### src/rtl/dbus_master.sv
// dbus_master -- peripheral data bus initiator.
//
// Accepts read/write commands on a valid/ready port, queues them in a small
// FIFO and issues them one at a time on the type_dbus2peri_s request channel.
// Every request field is held stable from the pop edge until ack. A missing
// ack is turned into an error response after TIMEOUT_CYCLES cycles, so a bad
// address never blocks the command source.
//
// Ports
//   clk, rst           clock, asynchronous active-high reset
//   cmd_valid_i/_ready_o, cmd_we_i, cmd_addr_i, cmd_wdata_i   command port
//   rsp_valid_o/ready_i, rsp_rdata_o, rsp_we_o, rsp_err_o      response port
//   dbus2peri_o        request channel (addr, w_data, w_en, req; rest 0)
//   peri2dbus_i        response channel (ack, r_data)
//   busy_o             FIFO non-empty or a transaction in progress

package dbus_pkg;
  typedef struct packed {
    logic [31:0] addr;
    logic [31:0] w_data;
    logic        w_en;
    logic [3:0]  id;
    logic        req;
  } type_dbus2peri_s;

  typedef struct packed {
    logic [31:0] r_data;
    logic        ack;
  } type_peri2dbus_s;
endpackage

module dbus_master
  import dbus_pkg::*;
#(
  parameter int FIFO_DEPTH     = 4,
  parameter int TIMEOUT_CYCLES = 255
) (
  input  logic            clk,
  input  logic            rst,
  input  logic            cmd_valid_i,
  output logic            cmd_ready_o,
  input  logic            cmd_we_i,
  input  logic [31:0]     cmd_addr_i,
  input  logic [31:0]     cmd_wdata_i,
  output logic            rsp_valid_o,
  input  logic            rsp_ready_i,
  output logic [31:0]     rsp_rdata_o,
  output logic            rsp_we_o,
  output logic            rsp_err_o,
  output type_dbus2peri_s dbus2peri_o,
  input  type_peri2dbus_s peri2dbus_i,
  output logic            busy_o
);

  localparam int AW = $clog2(FIFO_DEPTH);
  localparam int CW = $clog2(TIMEOUT_CYCLES);
  localparam logic [AW:0]   FIFO_FULL = (AW+1)'(FIFO_DEPTH);
  localparam logic [AW:0]   CNT_ONE   = (AW+1)'(1);
  localparam logic [AW-1:0] PTR_ONE   = AW'(1);
  localparam logic [CW-1:0] TMO_ONE   = CW'(1);
  localparam logic [CW-1:0] TMO_LAST  = CW'(TIMEOUT_CYCLES - 1);

  typedef struct packed {
    logic        we;
    logic [31:0] addr;
    logic [31:0] wdata;
  } cmd_t;

  typedef enum logic [1:0] {S_IDLE, S_REQ, S_RESP} state_e;

  // ---------------------------------------------------------------- FIFO
  cmd_t          mem_q [FIFO_DEPTH];
  logic [AW-1:0] wr_ptr_q, rd_ptr_q;
  logic [AW:0]   cnt_q, cnt_d;
  logic          push, pop;
  cmd_t          head;

  assign cmd_ready_o = (cnt_q != FIFO_FULL);
  assign push        = cmd_valid_i & cmd_ready_o;
  assign head        = mem_q[rd_ptr_q];

  // Storage needs no reset: an entry is only read after it has been written.
  always_ff @(posedge clk) begin
    if (push) mem_q[wr_ptr_q] <= '{we: cmd_we_i, addr: cmd_addr_i, wdata: cmd_wdata_i};
  end

  always_comb begin
    cnt_d = cnt_q;
    case ({push, pop})
      2'b10:   cnt_d = cnt_q + CNT_ONE;
      2'b01:   cnt_d = cnt_q - CNT_ONE;
      default: cnt_d = cnt_q;
    endcase
  end

  always_ff @(posedge clk or posedge rst) begin
    if (rst) begin
      wr_ptr_q <= '0;
      rd_ptr_q <= '0;
      cnt_q    <= '0;
    end else begin
      if (push) wr_ptr_q <= wr_ptr_q + PTR_ONE;
      if (pop)  rd_ptr_q <= rd_ptr_q + PTR_ONE;
      cnt_q <= cnt_d;
    end
  end

  // ---------------------------------------------------------------- FSM
  state_e        state_q, state_d;
  logic          req_q, req_d;
  logic          we_q, we_d;
  logic [31:0]   addr_q, addr_d;
  logic [31:0]   wdata_q, wdata_d;
  logic [CW-1:0] tmo_q, tmo_d;
  logic          rsp_valid_q, rsp_valid_d;
  logic [31:0]   rsp_rdata_q, rsp_rdata_d;
  logic          rsp_we_q, rsp_we_d;
  logic          rsp_err_q, rsp_err_d;
  logic          busy_q, busy_d;

  always_ff @(posedge clk or posedge rst) begin
    if (rst) begin
      state_q     <= S_IDLE;
      req_q       <= 1'b0;
      we_q        <= 1'b0;
      addr_q      <= '0;
      wdata_q     <= '0;
      tmo_q       <= '0;
      rsp_valid_q <= 1'b0;
      rsp_rdata_q <= '0;
      rsp_we_q    <= 1'b0;
      rsp_err_q   <= 1'b0;
      busy_q      <= 1'b0;
    end else begin
      state_q     <= state_d;
      req_q       <= req_d;
      we_q        <= we_d;
      addr_q      <= addr_d;
      wdata_q     <= wdata_d;
      tmo_q       <= tmo_d;
      rsp_valid_q <= rsp_valid_d;
      rsp_rdata_q <= rsp_rdata_d;
      rsp_we_q    <= rsp_we_d;
      rsp_err_q   <= rsp_err_d;
      busy_q      <= busy_d;
    end
  end

  always_comb begin
    state_d     = state_q;
    pop         = 1'b0;
    req_d       = req_q;
    we_d        = we_q;
    addr_d      = addr_q;
    wdata_d     = wdata_q;
    tmo_d       = tmo_q;
    rsp_valid_d = rsp_valid_q;
    rsp_rdata_d = rsp_rdata_q;
    rsp_we_d    = rsp_we_q;
    rsp_err_d   = rsp_err_q;

    case (state_q)
      S_IDLE: begin
        // Head is only visible once it has been written on an earlier edge,
        // so a command never bypasses the FIFO.
        if (cnt_q != '0) begin
          pop     = 1'b1;
          we_d    = head.we;
          addr_d  = head.addr;
          wdata_d = head.wdata;
          req_d   = 1'b1;
          tmo_d   = '0;
          state_d = S_REQ;
        end
      end
      S_REQ: begin
        // ack wins over the timeout when both land on the same edge.
        if (peri2dbus_i.ack) begin
          req_d       = 1'b0;
          rsp_rdata_d = we_q ? 32'h0 : peri2dbus_i.r_data;
          rsp_we_d    = we_q;
          rsp_err_d   = 1'b0;
          rsp_valid_d = 1'b1;
          state_d     = S_RESP;
        end else if (tmo_q == TMO_LAST) begin
          req_d       = 1'b0;
          rsp_rdata_d = 32'h0;
          rsp_we_d    = we_q;
          rsp_err_d   = 1'b1;
          rsp_valid_d = 1'b1;
          state_d     = S_RESP;
        end else begin
          tmo_d = tmo_q + TMO_ONE;
        end
      end
      S_RESP: begin
        if (rsp_ready_i) begin
          rsp_valid_d = 1'b0;
          state_d     = S_IDLE;
        end
      end
      default: state_d = S_IDLE;
    endcase
  end

  assign busy_d = (cnt_d != '0) || (state_d != S_IDLE);

  // ---------------------------------------------------------------- outputs
  always_comb begin
    dbus2peri_o        = '0;
    dbus2peri_o.addr   = addr_q;
    dbus2peri_o.w_data = wdata_q;
    dbus2peri_o.w_en   = we_q & req_q;
    dbus2peri_o.req    = req_q;
  end

  assign rsp_valid_o = rsp_valid_q;
  assign rsp_rdata_o = rsp_rdata_q;
  assign rsp_we_o    = rsp_we_q;
  assign rsp_err_o   = rsp_err_q;
  assign busy_o      = busy_q;

endmodule

### config.mk
export PLATFORM = asap7
export DESIGN_NAME = dbus_master
export DESIGN_NICKNAME = d
export VERILOG_FILES = /design/src/rtl/dbus_master.sv
export SDC_FILE = /design/constraint.sdc
export NUM_CORES = 1
export LEC_CHECK = 0
export ABC_CLOCK_PERIOD_IN_PS = 302
export BUFFER_PORTS_ARGS = -buffer_cell BUFx4_ASAP7_75t_R
export CAP_MARGIN = 10
export CORE_MARGIN = 1
export CORE_UTILIZATION = 54
export CORNER = TC
export DETAILED_ROUTE_END_ITERATION = 10
export HOLD_SLACK_MARGIN = 5.0
export PLACE_DENSITY = 0.79
export SYNTH_ARGS = -nofsm -noshare
export SYNTH_HDL_FRONTEND = slang
export SYNTH_SLANG_ARGS = --single-unit
### constraint.sdc
# times in ps, capacitances in fF
create_clock -name clk -period 302 [get_ports clk]
set_input_delay 0 -clock clk [delete_from_list [all_inputs] [get_ports clk]]
set_output_delay 0 -clock clk [all_outputs]
set_load 2 [all_outputs]
Word-level counts from Yosys, hierarchy flattened
Memory sizes are Yosys's and may differ from the RTL's. A register that Yosys moved wholly into a read port is not among the register bits. Index checks and enable logic that the tools add are counted.

Output and inout port bits: 107. Bits in latches: 0. Memories: 1. Input bits: 102. Memory bits (writable): 260. ROM bits: 0. Bits in registers: 54. Logic and storage cells: 71.

Memory list: mem_q (words 4, bits a word 65, read ports 1, clocked after Yosys merged registers in 1, wr ports 1, RTL line 72) `cmd_t mem_q [FIFO_DEPTH];`.

Bitwise operators: 2. Multiplexer cells: 28. Add/subtract/negate cells: 5. Multipliers: 0. Order comparisons: 0. Shift operators: 0. Div/mod/pow operators: 0. Equality and inequality tests: 11. Reduce and logical (&&, ||, !) cells: 13.

Operator list (number): $mux W32 (3); $mux W8 (3); $pmux W8 S2 (1); $mux W1 (13); $add A8 B1 Y8 const B (1); $eq A8 B8 Y1 const B (1); $mux W2 (4); $ne A2 B2 Y1 const B (4); $reduce_bool A2 Y1 (4); $ne A3 B3 Y1 const B (2); $pmux W2 S3 (1); $pmux W3 S2 (1); $reduce_and A3 Y1 (2); $reduce_bool A3 Y1 (2); $add A2 B1 Y2 const B (2); $eq A2 B1 Y1 const B (2); $eq A2 B2 Y1 const B (2); $pmux W1 S2 (2); $reduce_and A2 Y1 (2); $reduce_and A4 Y1 (1); $add A3 B1 Y3 const B (1); $sub A3 B1 Y3 const B (1); $and A1 B1 Y1 (2); $logic_not A2 Y1 (1); $logic_or A1 B1 Y1 (1).

Logic depth before layout (Yosys ltp)
Gate-level depths: netlist of run 1.

Word-level depth: 7. Depth in mapped cells: 8.

Least setup slack after synthesis of run 1
Ideal clock, no wire load.

Path type: register -> register. Start: register tmo_q[3]. End: register rsp_err_q, in the netlist rsp_err_o. Data arrival time: 264.4 ps. Setup slack: 9.9 ps. Data required time: 274.3 ps. Setup time: 27.7 ps. Cell stages (with the launch flop): 7. Period minus slack after synthesis: 292.1 ps. Cell sequence: DFFASRHQNx1 -> OR4x1 -> OR5x1 -> AO21x1 -> BUFx6f -> BUFx12f -> AOI22x1.

Word-level cells in the longest chain between the ends: 3.

Ends and longest elaborated chain: from (decl) (RTL line 114) `logic [CW-1:0] tmo_q, tmo_d;`; from (signal assigned) (RTL line 140) `tmo_q <= tmo_d;`; $eq A8 B8 Y1 (RTL line 185) `end else if (tmo_q == TMO_LAST) begin`; $reduce_bool A2 Y1 (no source line); $reduce_and A2 Y1 (no source line); to (signal assigned) (RTL line 144) `rsp_err_q <= rsp_err_d;`; to (decl) (RTL line 118) `logic rsp_err_q, rsp_err_d;`.

Every way passes these cells. A chain may end at the register's enable or synchronous reset.

Worst setup path in the final report of run 1
Start: register cnt_q[0]. End: memory mem_q[1][11] (netlist name).

Word-level cells in the longest chain between the ends: 4.

Ends and longest elaborated chain: from (decl) (RTL line 74) `logic [AW:0] cnt_q, cnt_d;`; from (signal assigned) (RTL line 104) `cnt_q <= cnt_d;`; $ne A3 B3 Y1 (RTL line 78) `assign cmd_ready_o = (cnt_q != FIFO_FULL);`; $and A1 B1 Y1 (RTL line 79) `assign push = cmd_valid_i & cmd_ready_o;`; $mux W1 (RTL line 84) `if (push) mem_q[wr_ptr_q] <= '{we: cmd_we_i, addr: cmd_addr_i, wdata: cmd_wdata_i};`; $mux W1 (implied by the code) (RTL line 84); to (decl) (RTL line 72).

Every way passes these cells.

==> qor.tcl, run 1 <==
set qor(run_status) {complete, but fails checks}
set qor(violations) {setup timing}
set qor(power.sequential.fraction) 0.367
set qor(synth_top_cell_by_area) {DFFHQNx1_ASAP7_75t_R}
set qor(crit_arrival_ps) 376
set qor(synth_top_cells_by_count) {374 x INVx1_ASAP7_75t_R, 305 x AND3x1_ASAP7_75t_R, 273 x AO21x1_ASAP7_75t_R, 260 x DFFHQNx1_ASAP7_75t_R, 159 x BUFx2_ASAP7_75t_R}
set qor(worstHoldPathType) {in2reg}
set qor(tightestPinTransition_ps) 215
set qor(post_cts_setup_driven_buffer_insertion_count) 0
set qor(finalHoldViolCount) 0
set qor(numPlacedInstances) 2364
set qor(timing.max_cap.violations) 0
set qor(power.switching_fraction) 0.353
set qor(clockPowerShare) 0.134
set qor(cts_sinks) 379
set qor(synth-async-reset-ratio) 0.314
set qor(fraction_of_layout_instances_using_a_drive_strength_above_1) 0.362
set qor(synth_top_flop_cell) {DFFHQNx1_ASAP7_75t_R}
set qor(detailroute.via_count) 20600
set qor(first_global_vias) 19300
set qor(detail_route.iter0.violations) 617
set qor(ant_nets) 0
set qor(route.detailed.wl_per_inst_um) 2.16
set qor(grt_pass1_wl_mm) 9.66
set qor(routed_wl_mm) 6.18
set qor(p_switching_uw) 2910
set qor(setup.worst_path.start_class) {flop}
set qor(remaining_drc_errors) 0
set qor(fillerInstances) 2113
set qor(design.final.nets) 2789
set qor(number_of_antenna_cells_inserted) 0
set qor(cts_tree) {done}
set qor(critPathCaptureType) {flop}
set qor(ir_worst_vdd_mv) 12.8
set qor(fmaxAchievable_mhz) 3310
set qor(critical_path.max_fanout) 27
set qor(place.gp.congestion) 0.568
set qor(global_route.overflow_total) 0
set qor(ys_top_cells_by_area) {DFFHQNx1_ASAP7_75t_R 30%, DFFASRHQNx1_ASAP7_75t_R 18%, AND3x1_ASAP7_75t_R 11%}
set qor(power-per-cell-area_nw_per_um2) 25800
set qor(die_h_um) 23.6
set qor(detail_route.vias_per_cell) 7.21
set qor(placement_rows) 79
set qor(design.portCount) 209
set qor(cts_max_path_buffers) 3
set qor(syn_area_um2) 251
set qor(yosysMostFrequentCell) {INVx1_ASAP7_75t_R}
set qor(power_leakage_uw) 0.264
set qor(die_area_um2) 556
set qor(grt_max_degree) 92
set qor(dieWidth_um) 23.6
set qor(internal_power_contribution_uw) 5330
set qor(yosys.cell_types.count) 35
set qor(rsz0062_at_grt) {true}
set qor(timing.setup.critical_path_class) {reg2reg}
set qor(worst_clock_skew_ps) 9.75
set qor(floorplan.core_area_um2) 458
set qor(final_critical_path_setup_slack_ps) -0.125
set qor(cts.reportedPaths.clkPinSlew_ps) 16
set qor(layoutNonFillerInstCount) 2859
set qor(slew_violations) 0
set qor(min_period_over_period) 1.00
set qor(synthesis.yosys.warnings) 1
set qor(netlist.area_leader.share) 0.302
set qor(synthesis.area_per_instance_um2) 0.127
set qor(insertion_delay_ps) 91
set qor(syn-instance-count) 1985
set qor(ctsRootBufferMaster) {BUFx8_ASAP7_75t_R}
set qor(groute.usage.overall) 0.130
set qor(syn_to_final_growth_pct) 26.9
set qor(drt_pre_antenna_iters) 4
set qor(finalSetupViolCount) 1
set qor(htree_levels) 1
set qor(combinationalPowerShare) 0.499
set qor(dp_hpwl_mm) 3.49
set qor(area_used_by_multi_input_combinational_logic_um2) 101
set qor(place_ws_ps) 20.9
set qor(regArea_um2) 121
set qor(ys_ff_latch) 379
set qor(maxSlewHeadroom) 0.328
set qor(initial_utilization) 0.548
set qor(place.port_buffers) 204
set qor(endpoint_required_time_on_the_critical_path_ps) 376
set qor(synth_seq_area_share) 0.481
set qor(numCtsBuffers) 21
set qor(min_period_ps) 302
## power by group through the flow
stage	sequential, uW	combinational, uW	clock (uW)
6_report	3020	4110	1100
3_3_place_gp	3060	3830	0
2_1_floorplan	3020	3180	0
5_1_grt	3050	4280	1140
4_1_cts	3020	4060	1100
3_5_place_dp	3070	3880	0
## cells by family after synthesis
group,synth area share
buf+inv,0.118
simple gates,0.191
compound gates,0.204
flops,0.481
xor+xnor,0.00511
other cells,0.000348
## worst paths after layout
check                          startpoint        endpoint  slack, ps  cells past startpoint
max                              cnt_q[0]    mem_q[1][11]       -0.1                      6
max in group asynchronous             rst  rsp_rdata_o[6]        190                      7
min in group asynchronous             rst     wdata_q[23]         17                      7
min                        cmd_wdata_i[4]     mem_q[3][4]          6                      6
max reg2reg                      cnt_q[0]    mem_q[1][11]       -0.1                      6
min reg2reg                   rsp_valid_o     rsp_valid_o         58                      1
## metrics by stage
stage	instance area [um2]	setup TNS, ps	utilization	power, uW	hold WS [ps]
2_1_floorplan	257	0	-	6200	14.9
3_3_place_gp	277	0	0.603	6890	37.3
3_5_place_dp	277	0	0.603	6940	37.3
4_1_cts	319	0	0.695	8170	5.06
5_1_grt	319	-6.16	0.696	8470	5.23
6_report	319	-0.125	0.696	8230	6.36
## worst max-delay path, cell delays in order, from the launching register on
cell                     delay [ps]
DFFASRHQNx1_ASAP7_75t_R          81
NAND2x2_ASAP7_75t_R              33
OA211x2_ASAP7_75t_R              50
BUFx3_ASAP7_75t_R                48
AND3x1_ASAP7_75t_R               32
BUFx2_ASAP7_75t_R                19
AO21x1_ASAP7_75t_R               15
## routing by layer
layer	track usage	vias to the layer above	wire [um]
M1	-	7788	-
M2	0.301	11000	2050
M3	0.285	1681	3190
M4	0.0232	173	769
M5	0.0219	0	171
M6	0	0	0
M7	0	-	0
## what timing repair did
action                                 in CTS  in global routing
hold buffers                              455                  2
setup endpoints to repair                   0                 19
gates resized for setup                     0                  5
endpoints found under the hold margin     352                  2
## placed cells by master, fill, tap and decap left out, types with 5 or more instances in the layout
master                   synthesis  final
BUFx6f_ASAP7_75t_R               2     25
AND3x1_ASAP7_75t_R             305    305
OA21x2_ASAP7_75t_R             104    104
AO21x1_ASAP7_75t_R             273    272
OR3x1_ASAP7_75t_R               31     31
AO221x1_ASAP7_75t_R             38     38
NAND2x1_ASAP7_75t_R            140    139
TIEHIx1_ASAP7_75t_R              1    119
DFFASRHQNx1_ASAP7_75t_R        119    119
XNOR2x2_ASAP7_75t_R              8      8
BUFx3_ASAP7_75t_R                6     36
OR2x2_ASAP7_75t_R                5      5
BUFx8_ASAP7_75t_R                0      6
NOR2x1_ASAP7_75t_R               5      5
INVx3_ASAP7_75t_R                0      5
AO21x2_ASAP7_75t_R              26     27
OAI21x1_ASAP7_75t_R              5      5
AND2x2_ASAP7_75t_R               5      5
BUFx4_ASAP7_75t_R                0    204
BUFx10_ASAP7_75t_R               0      6
DFFHQNx1_ASAP7_75t_R           260    260
OA211x2_ASAP7_75t_R             59     60
BUFx2_ASAP7_75t_R              159    459
INVx1_ASAP7_75t_R              374    372
AND4x1_ASAP7_75t_R              38     38
BUFx16f_ASAP7_75t_R              0     18
## area by class of cell
class,count,area share
well taps,158,0.0144
tie cells,123,0.0169
multi-input cells,1060,0.316
inverters,375,0.0517
flip-flops and latches,379,0.379
clock inverters,6,0.00160
clock buffers,31,0.0258
repair buffers,727,0.194
## state kept, by name, summed over array words and instances, names as in the netlist, 2 cells and up
register	count
mem_q	260
rsp_rdata_o	32
rd_ptr_q	2
state_q	2
cnt_q	3
tmo_q	8
wr_ptr_q	2
wdata_q	32
addr_q	32
Power figures use the tool's default switching activity.
==> inputs of run 2 (changes only) <==
==> constraint.sdc (replaced) <==
# times in ps, capacitances in fF
create_clock -name clk -period 302 [get_ports clk]
set_input_delay 15.1 -clock clk [delete_from_list [all_inputs] [get_ports clk]]
set_output_delay 15.1 -clock clk [all_outputs]
set_load 2 [all_outputs]
==> run 2 against run 1 <==
Cell count fell by 2.9%; core utilization fell by 1.4 points; cell area shrank 2.0%; non-clock buffer count shrank 83; the flow now finishes without violations.
==> qor.tcl, run 2 (synthesis gave the netlist of run 1 again) <==
set qor(finalSetupViolCount) 0 ;# -1
set qor(whs_endpoint) {rsp_valid_o}
set qor(grt_max_degree) 92 ;# unchanged
set qor(maxSlewHeadroom) 0.449 ;# +0.121
set qor(groute.usage.overall) 0.125 ;# -0.00560
set qor(ir_worst_vdd_mv) 11.6 ;# -9.2%
set qor(numCtsBuffers) 21 ;# unchanged
set qor(wl_m2_mm) 2.00 ;# -2.2%
set qor(min_period_over_period) 0.984 ;# -0.0166
set qor(endpoint_required_time_on_the_critical_path_ps) 376 ;# about the same
set qor(setup_total_negative_slack_ps) 0 ;# +0.125 ps
set qor(holdPathStages) 6 ;# unchanged
set qor(wl_m3_mm) 2.99 ;# -6.4%
set qor(design.final.nets) 2705 ;# -3.0%
set qor(finalHoldViolCount) 0 ;# unchanged
set qor(initial_utilization) 0.548 ;# unchanged
set qor(run_status) {complete, no violations}
set qor(r2r_slack_ps) 5 ;# +5 ps
set qor(clockPowerShare) 0.129 ;# -0.005
set qor(layout.cell_area.non_filler_um2) 313 ;# -2.0%
set qor(fillerInstances) 2211 ;# +4.6%
set qor(dieWidth_um) 23.6 ;# unchanged
set qor(htree_levels) 1 ;# unchanged
set qor(design.portCount) 209 ;# unchanged
set qor(final_cell_mix) {375 x BUFx2_ASAP7_75t_R, 372 x INVx1_ASAP7_75t_R, 305 x AND3x1_ASAP7_75t_R}
set qor(worst_clock_skew_ps) 10.8 ;# +1.05 ps
set qor(layout_commonest_cell) {BUFx2_ASAP7_75t_R}
set qor(rsz0062_at_grt) {false}
set qor(worstHoldPathType) {in2reg}
set qor(critPathCaptureType) {flop}
set qor(floorplan.core_area_um2) 458 ;# unchanged
set qor(syn_to_final_growth_pct) 24.4
set qor(max_flop_register) {mem_q}
set qor(timing.max_cap.violations) 0 ;# unchanged
set qor(cts.reportedPaths.clkPinSlew_ps) 18 ;# about the same
set qor(p_switching_uw) 2870 ;# -1.4%
set qor(setup.worst_path.start_class) {flop}
set qor(power.sequential.fraction) 0.370 ;# +0.003
set qor(ctsRootBufferMaster) {BUFx8_ASAP7_75t_R}
set qor(detail_route.vias_per_cell) 7.21 ;# about the same
set qor(insertion_delay_ps) 94 ;# +3 ps
set qor(cts_tree) {done}
set qor(power_leakage_uw) 0.257 ;# -2.4%
set qor(detail_route.iter0.violations) 654 ;# +6.0%
set qor(worst_setup_path_startpoint) {wr_ptr_q[1]}
set qor(number_of_antenna_cells_inserted) 0 ;# unchanged
set qor(cts_max_path_buffers) 3 ;# unchanged
set qor(fraction_of_layout_instances_using_a_drive_strength_above_1) 0.341 ;# -0.0210
set qor(fmaxAchievable_mhz) 3370 ;# +1.7%
set qor(timing.setup.critical_path_class) {reg2reg}
set qor(crit_arrival_ps) 371 ;# -5 ps
set qor(power-per-cell-area_nw_per_um2) 26000 ;# +0.86%
set qor(place.port_buffers) 204 ;# unchanged
set qor(hold-worst-slack_ps) 10.5 ;# +4.10 ps
set qor(routed_wl_mm) 5.87 ;# -5.1%
set qor(regToRegEndpoint) {mem_q[3][4]}
set qor(critical_path.max_fanout) 72 ;# +170%
set qor(dp_hpwl_mm) 3.46 ;# -1.0%
set qor(min_period_ps) 297 ;# -5.00 ps
set qor(m4RoutedLength_um) 722 ;# -6.1%
set qor(route.detailed.wl_per_inst_um) 2.11 ;# -2.2%
set qor(postCtsResizedCells) 0 ;# unchanged
set qor(grt_pass1_wl_mm) 9.28 ;# -4.0%
set qor(cts_sinks) 379 ;# unchanged
set qor(largest_register_ffs) 260 ;# unchanged
set qor(instance_area_at_placement_um2) 277 ;# +0.13%
set qor(layoutNonFillerInstCount) 2776 ;# -2.9%
set qor(numPlacedInstances) 2364 ;# unchanged
set qor(combinationalPowerShare) 0.501 ;# +0.002
set qor(worstHoldStart) {rsp_ready_i}
set qor(global_route.overflow_total) 0 ;# unchanged
set qor(rr_startpoint) {wr_ptr_q[1]}
set qor(power.switching_fraction) 0.352 ;# -0.000806
set qor(drt_pre_antenna_iters) 4 ;# unchanged
set qor(ant_nets) 0 ;# unchanged
set qor(detailroute.via_count) 20000 ;# -3.0%
set qor(internal_power_contribution_uw) 5270 ;# -1.0%
set qor(remaining_drc_errors) 0 ;# unchanged
set qor(place.gp.congestion) 0.563 ;# -0.92%
set qor(reg2reg_depth) 5 ;# -1
set qor(die_area_um2) 556 ;# unchanged
set qor(first_global_vias) 18400 ;# -4.9%
set qor(die_h_um) 23.6 ;# unchanged
set qor(slew_violations) 0 ;# unchanged
set qor(tightestPinTransition_ps) 176 ;# -38.7 ps
set qor(placement_rows) 79 ;# unchanged
## run 2: layout make-up
class	instances	area, um2	area share
multi-input cells	1059	101	0.322
tie cells	123	5.38	0.0172
well taps	158	4.61	0.0147
clock inverters	8	0.671	0.00215
inverters	375	16.5	0.0528
repair buffers	644	56.3	0.180
clock buffers	30	7.55	0.0242
flip-flops and latches	379	121	0.387
## run 2: worst max-delay path by stage
stage                                  to  slack, ps  cells after the start
final                         mem_q[3][4]          5                      5
after global routing            rsp_err_o          1                      6
after CTS                  dbus2peri_o[5]          2                      3
after detailed placement     mem_q[3][35]         20                      5
after global placement    rsp_rdata_o[16]         22                      5
after floorplan                 rsp_err_o         10                      6
## run 2: per-stage QoR
step,utilization,setup slack (ps),total power (uW)
after floorplan,-,9.92,6200
after global placement,0.604,22.3,6900
after detailed placement,0.604,19.8,6950
after CTS,0.681,1.94,8100
after global routing,0.682,1.10,8400
final,0.682,4.88,8140
## run 2: repair_timing
| action | in CTS | in global routing |
|---|---|---|
| setup buffers | 0 | 5 |
| setup endpoints to repair | 0 | 38 |
| hold buffers | 368 | 1 |
| hold endpoints to repair | 332 | 1 |
## run 2: worst max-delay path, cell delays in order (launching register included)
cell,delay [ps]
DFFASRHQNx1_ASAP7_75t_R,88
INVx4_ASAP7_75t_R,22
BUFx6f_ASAP7_75t_R,37
AND3x1_ASAP7_75t_R,48
BUFx2_ASAP7_75t_R,20
AO21x1_ASAP7_75t_R,14
## run 2: power by group through the flow
stage                     Combinational, uW  Clock [uW]  Sequential (uW)
final                                  4070        1050             3010
after global routing                   4260        1090             3050
after CTS                              4030        1050             3020
after detailed placement               3880           0             3070
after global placement                 3840           0             3060
after floorplan                        3180           0             3020
## run 2: metal layers
layer	vias to the layer above	GRT usage
M4	158	0.0216
M7	-	0
M6	0	0
M5	2	0.0225
M2	10700	0.295
M1	7618	-
M3	1548	0.266
==> inputs of run 3 (changes only) <==
--- a/config.mk
+++ b/config.mk
@@ -12,8 +12,8 @@
 export CORE_UTILIZATION = 54
 export CORNER = TC
 export DETAILED_ROUTE_END_ITERATION = 10
-export HOLD_SLACK_MARGIN = 5.0
-export PLACE_DENSITY = 0.79
+export HOLD_SLACK_MARGIN = 10.0
+export PLACE_DENSITY = 0.85
 export SYNTH_ARGS = -nofsm -noshare
 export SYNTH_HDL_FRONTEND = slang
 export SYNTH_SLANG_ARGS = --single-unit
==> run 3 against run 2 <==
Sequential cell count is the same; clock power is essentially flat; routed wire length grew 2.7%.
==> qor.tcl, run 3 (synthesis gave the netlist of run 1 again) <==
set qor(layoutNonFillerInstCount) 2748 ;# -1.0%
set qor(remaining_drc_errors) 0 ;# unchanged
set qor(min_period_over_period) 0.993 ;# +0.00924
set qor(layout_commonest_cell) {INVx1_ASAP7_75t_R}
set qor(design.final.nets) 2677 ;# -1.0%
set qor(routed_wl_mm) 6.03 ;# +2.7%
set qor(global_route.overflow_total) 0 ;# unchanged
set qor(tightestPinTransition_ps) 160 ;# -16.8 ps
set qor(area_used_by_multi_input_combinational_logic_um2) 101 ;# unchanged
set qor(detail_route.iter0.violations) 668 ;# +2.1%
set qor(final_critical_path_setup_slack_ps) 2.09 ;# -2.79 ps
set qor(grt_max_degree) 118 ;# +28%
set qor(place.gp.congestion) 0.562 ;# -0.16%
set qor(dp_hpwl_mm) 3.48 ;# +0.58%
set qor(die_h_um) 23.6 ;# unchanged
set qor(worst_clock_skew_ps) 10.2 ;# -0.561 ps
set qor(placement_rows) 79 ;# unchanged
set qor(cts.reportedPaths.clkPinSlew_ps) 20 ;# +2 ps
set qor(finalHoldViolCount) 0 ;# unchanged
set qor(first_global_vias) 18700 ;# +1.6%
set qor(ir_worst_vdd_mv) 12.0 ;# +3.4%
set qor(hold-worst-slack_ps) 15.0 ;# +4.54 ps
set qor(min_period_ps) 300 ;# +2.79 ps
set qor(die_area_um2) 556 ;# unchanged
set qor(fraction_of_layout_instances_using_a_drive_strength_above_1) 0.334 ;# -0.00712
set qor(clockPowerShare) 0.127 ;# -0.002
set qor(fillerInstances) 2049 ;# -7.3%
set qor(cts_sinks) 379 ;# unchanged
set qor(timing.setup.critical_path_class) {reg2reg}
set qor(initial_utilization) 0.548 ;# unchanged
set qor(p_total_uw) 8140 ;# about the same
set qor(grt_pass1_wl_mm) 9.39 ;# +1.2%
set qor(largest_register_ffs) 260 ;# unchanged
set qor(critPathCaptureType) {flop}
set qor(maxSlewHeadroom) 0.501 ;# +0.0525
set qor(worstHoldPathType) {in2reg}
set qor(drt_pre_antenna_iters) 4 ;# unchanged
set qor(floorplan.core_area_um2) 458 ;# unchanged
set qor(dieWidth_um) 23.6 ;# unchanged
set qor(max_flop_register) {mem_q}
set qor(fmaxAchievable_mhz) 3330 ;# -0.93%
set qor(finalSetupViolCount) 0 ;# unchanged
set qor(power.switching_fraction) 0.357 ;# +0.00530
set qor(groute.usage.overall) 0.127 ;# +0.00206
set qor(regArea_um2) 121 ;# unchanged
set qor(numPlacedInstances) 2357 ;# -0.30%
set qor(power.sequential.fraction) 0.371 ;# about the same
set qor(syn_to_final_growth_pct) 23.6
set qor(final_cell_mix) {372 x INVx1_ASAP7_75t_R, 354 x BUFx2_ASAP7_75t_R, 305 x AND3x1_ASAP7_75t_R}
set qor(ant_nets) 0 ;# unchanged
set qor(htree_levels) 1 ;# unchanged
set qor(place_ws_ps) 6.93 ;# -12.9 ps
set qor(power-per-cell-area_nw_per_um2) 26200 ;# +0.74%
set qor(place.port_buffers) 204 ;# unchanged
set qor(number_of_antenna_cells_inserted) 0 ;# unchanged
set qor(timing.max_cap.violations) 0 ;# unchanged
set qor(detailroute.via_count) 20100 ;# +0.61%
set qor(cts_tree) {done}
set qor(setup.worst_path.start_class) {flop}
set qor(crit_arrival_ps) 385 ;# +14 ps
set qor(numCtsBuffers) 21 ;# unchanged
set qor(run_status) {complete, no violations}
set qor(critical_path.max_fanout) 37 ;# -49%
set qor(slew_violations) 0 ;# unchanged
set qor(ctsRootBufferMaster) {BUFx8_ASAP7_75t_R}
set qor(detail_route.vias_per_cell) 7.33 ;# +1.6%
set qor(p_switching_uw) 2910 ;# +1.6%
set qor(route.detailed.wl_per_inst_um) 2.19 ;# +3.8%
set qor(insertion_delay_ps) 94 ;# about the same
set qor(design.portCount) 209 ;# unchanged
set qor(combinationalPowerShare) 0.503 ;# +0.002
set qor(power_leakage_uw) 0.253 ;# -1.8%
set qor(internal_power_contribution_uw) 5230 ;# -0.73%
set qor(cts_max_path_buffers) 3 ;# unchanged
set qor(endpoint_required_time_on_the_critical_path_ps) 388 ;# +11 ps
[run 3: repair_timing]
item / 4_1_cts / 5_1_grt
endpoints found under the hold margin: 400 / 0
setup buffers: 0 / 3
resized for setup: 0 / 0
setup endpoints to repair: 0 / 128
hold buffers: 350 / 0
[run 3: final timing paths]
path | from | to | slack [ps] | depth (start not counted)
max | tmo_q[5] | rsp_rdata_o[30] | 2 | 6
min | cmd_valid_i | busy_o | 15 | 5
min in group asynchronous | rst | rsp_rdata_o[14] | 15 | 6
max reg2reg | tmo_q[5] | rsp_rdata_o[30] | 2 | 6
max in group asynchronous | rst | cnt_q[1] | 227 | 6
min reg2reg | rsp_valid_o | rsp_valid_o | 58 | 1
[run 3: final cells by class]
type / count / share of cell area
well taps: 158 / 0.0148
clock inverters: 11 / 0.00469
flip-flops and latches: 379 / 0.389
multi-input cells: 1059 / 0.324
repair buffers: 616 / 0.174
tie cells: 123 / 0.0173
clock buffers: 27 / 0.0224
inverters: 375 / 0.0531
[run 3: critical path, cell delays in order (launching register included)]
cell and delay (ps):
DFFASRHQNx1_ASAP7_75t_R 64, OR4x1_ASAP7_75t_R 45, OR5x1_ASAP7_75t_R 58, AO21x1_ASAP7_75t_R 28
BUFx6f_ASAP7_75t_R 32, AO21x2_ASAP7_75t_R 35, BUFx2_ASAP7_75t_R 19
[run 3: power by group through the flow]
stage	sequential (uW)	combinational, uW	clock, uW
2_1_floorplan	3020	3180	0
3_3_place_gp	3060	3830	0
3_5_place_dp	3070	3880	0
4_1_cts	3020	4040	1030
5_1_grt	3050	4260	1070
6_report	3020	4090	1030
[run 3: per-layer routing]
metal	vias to the layer above	GRT usage	wire length [um]	share of wire
M1	7562	-	-	-
M2	10700	0.288	1940	0.32
M3	1702	0.277	3100	0.51
M4	200	0.0240	794	0.13
M5	4	0.0259	190	0.032
M6	4	0	0	0
M7	-	0	2	0.00033
[run 3: through the flow]
step	instance area, um2	TNS (ps)	utilization
global route	311	-0.186	0.677
detailed placement	276	0	0.603
global placement	276	0	0.603
CTS	310	0	0.677
floorplan	257	0	-
finish	311	0	0.677
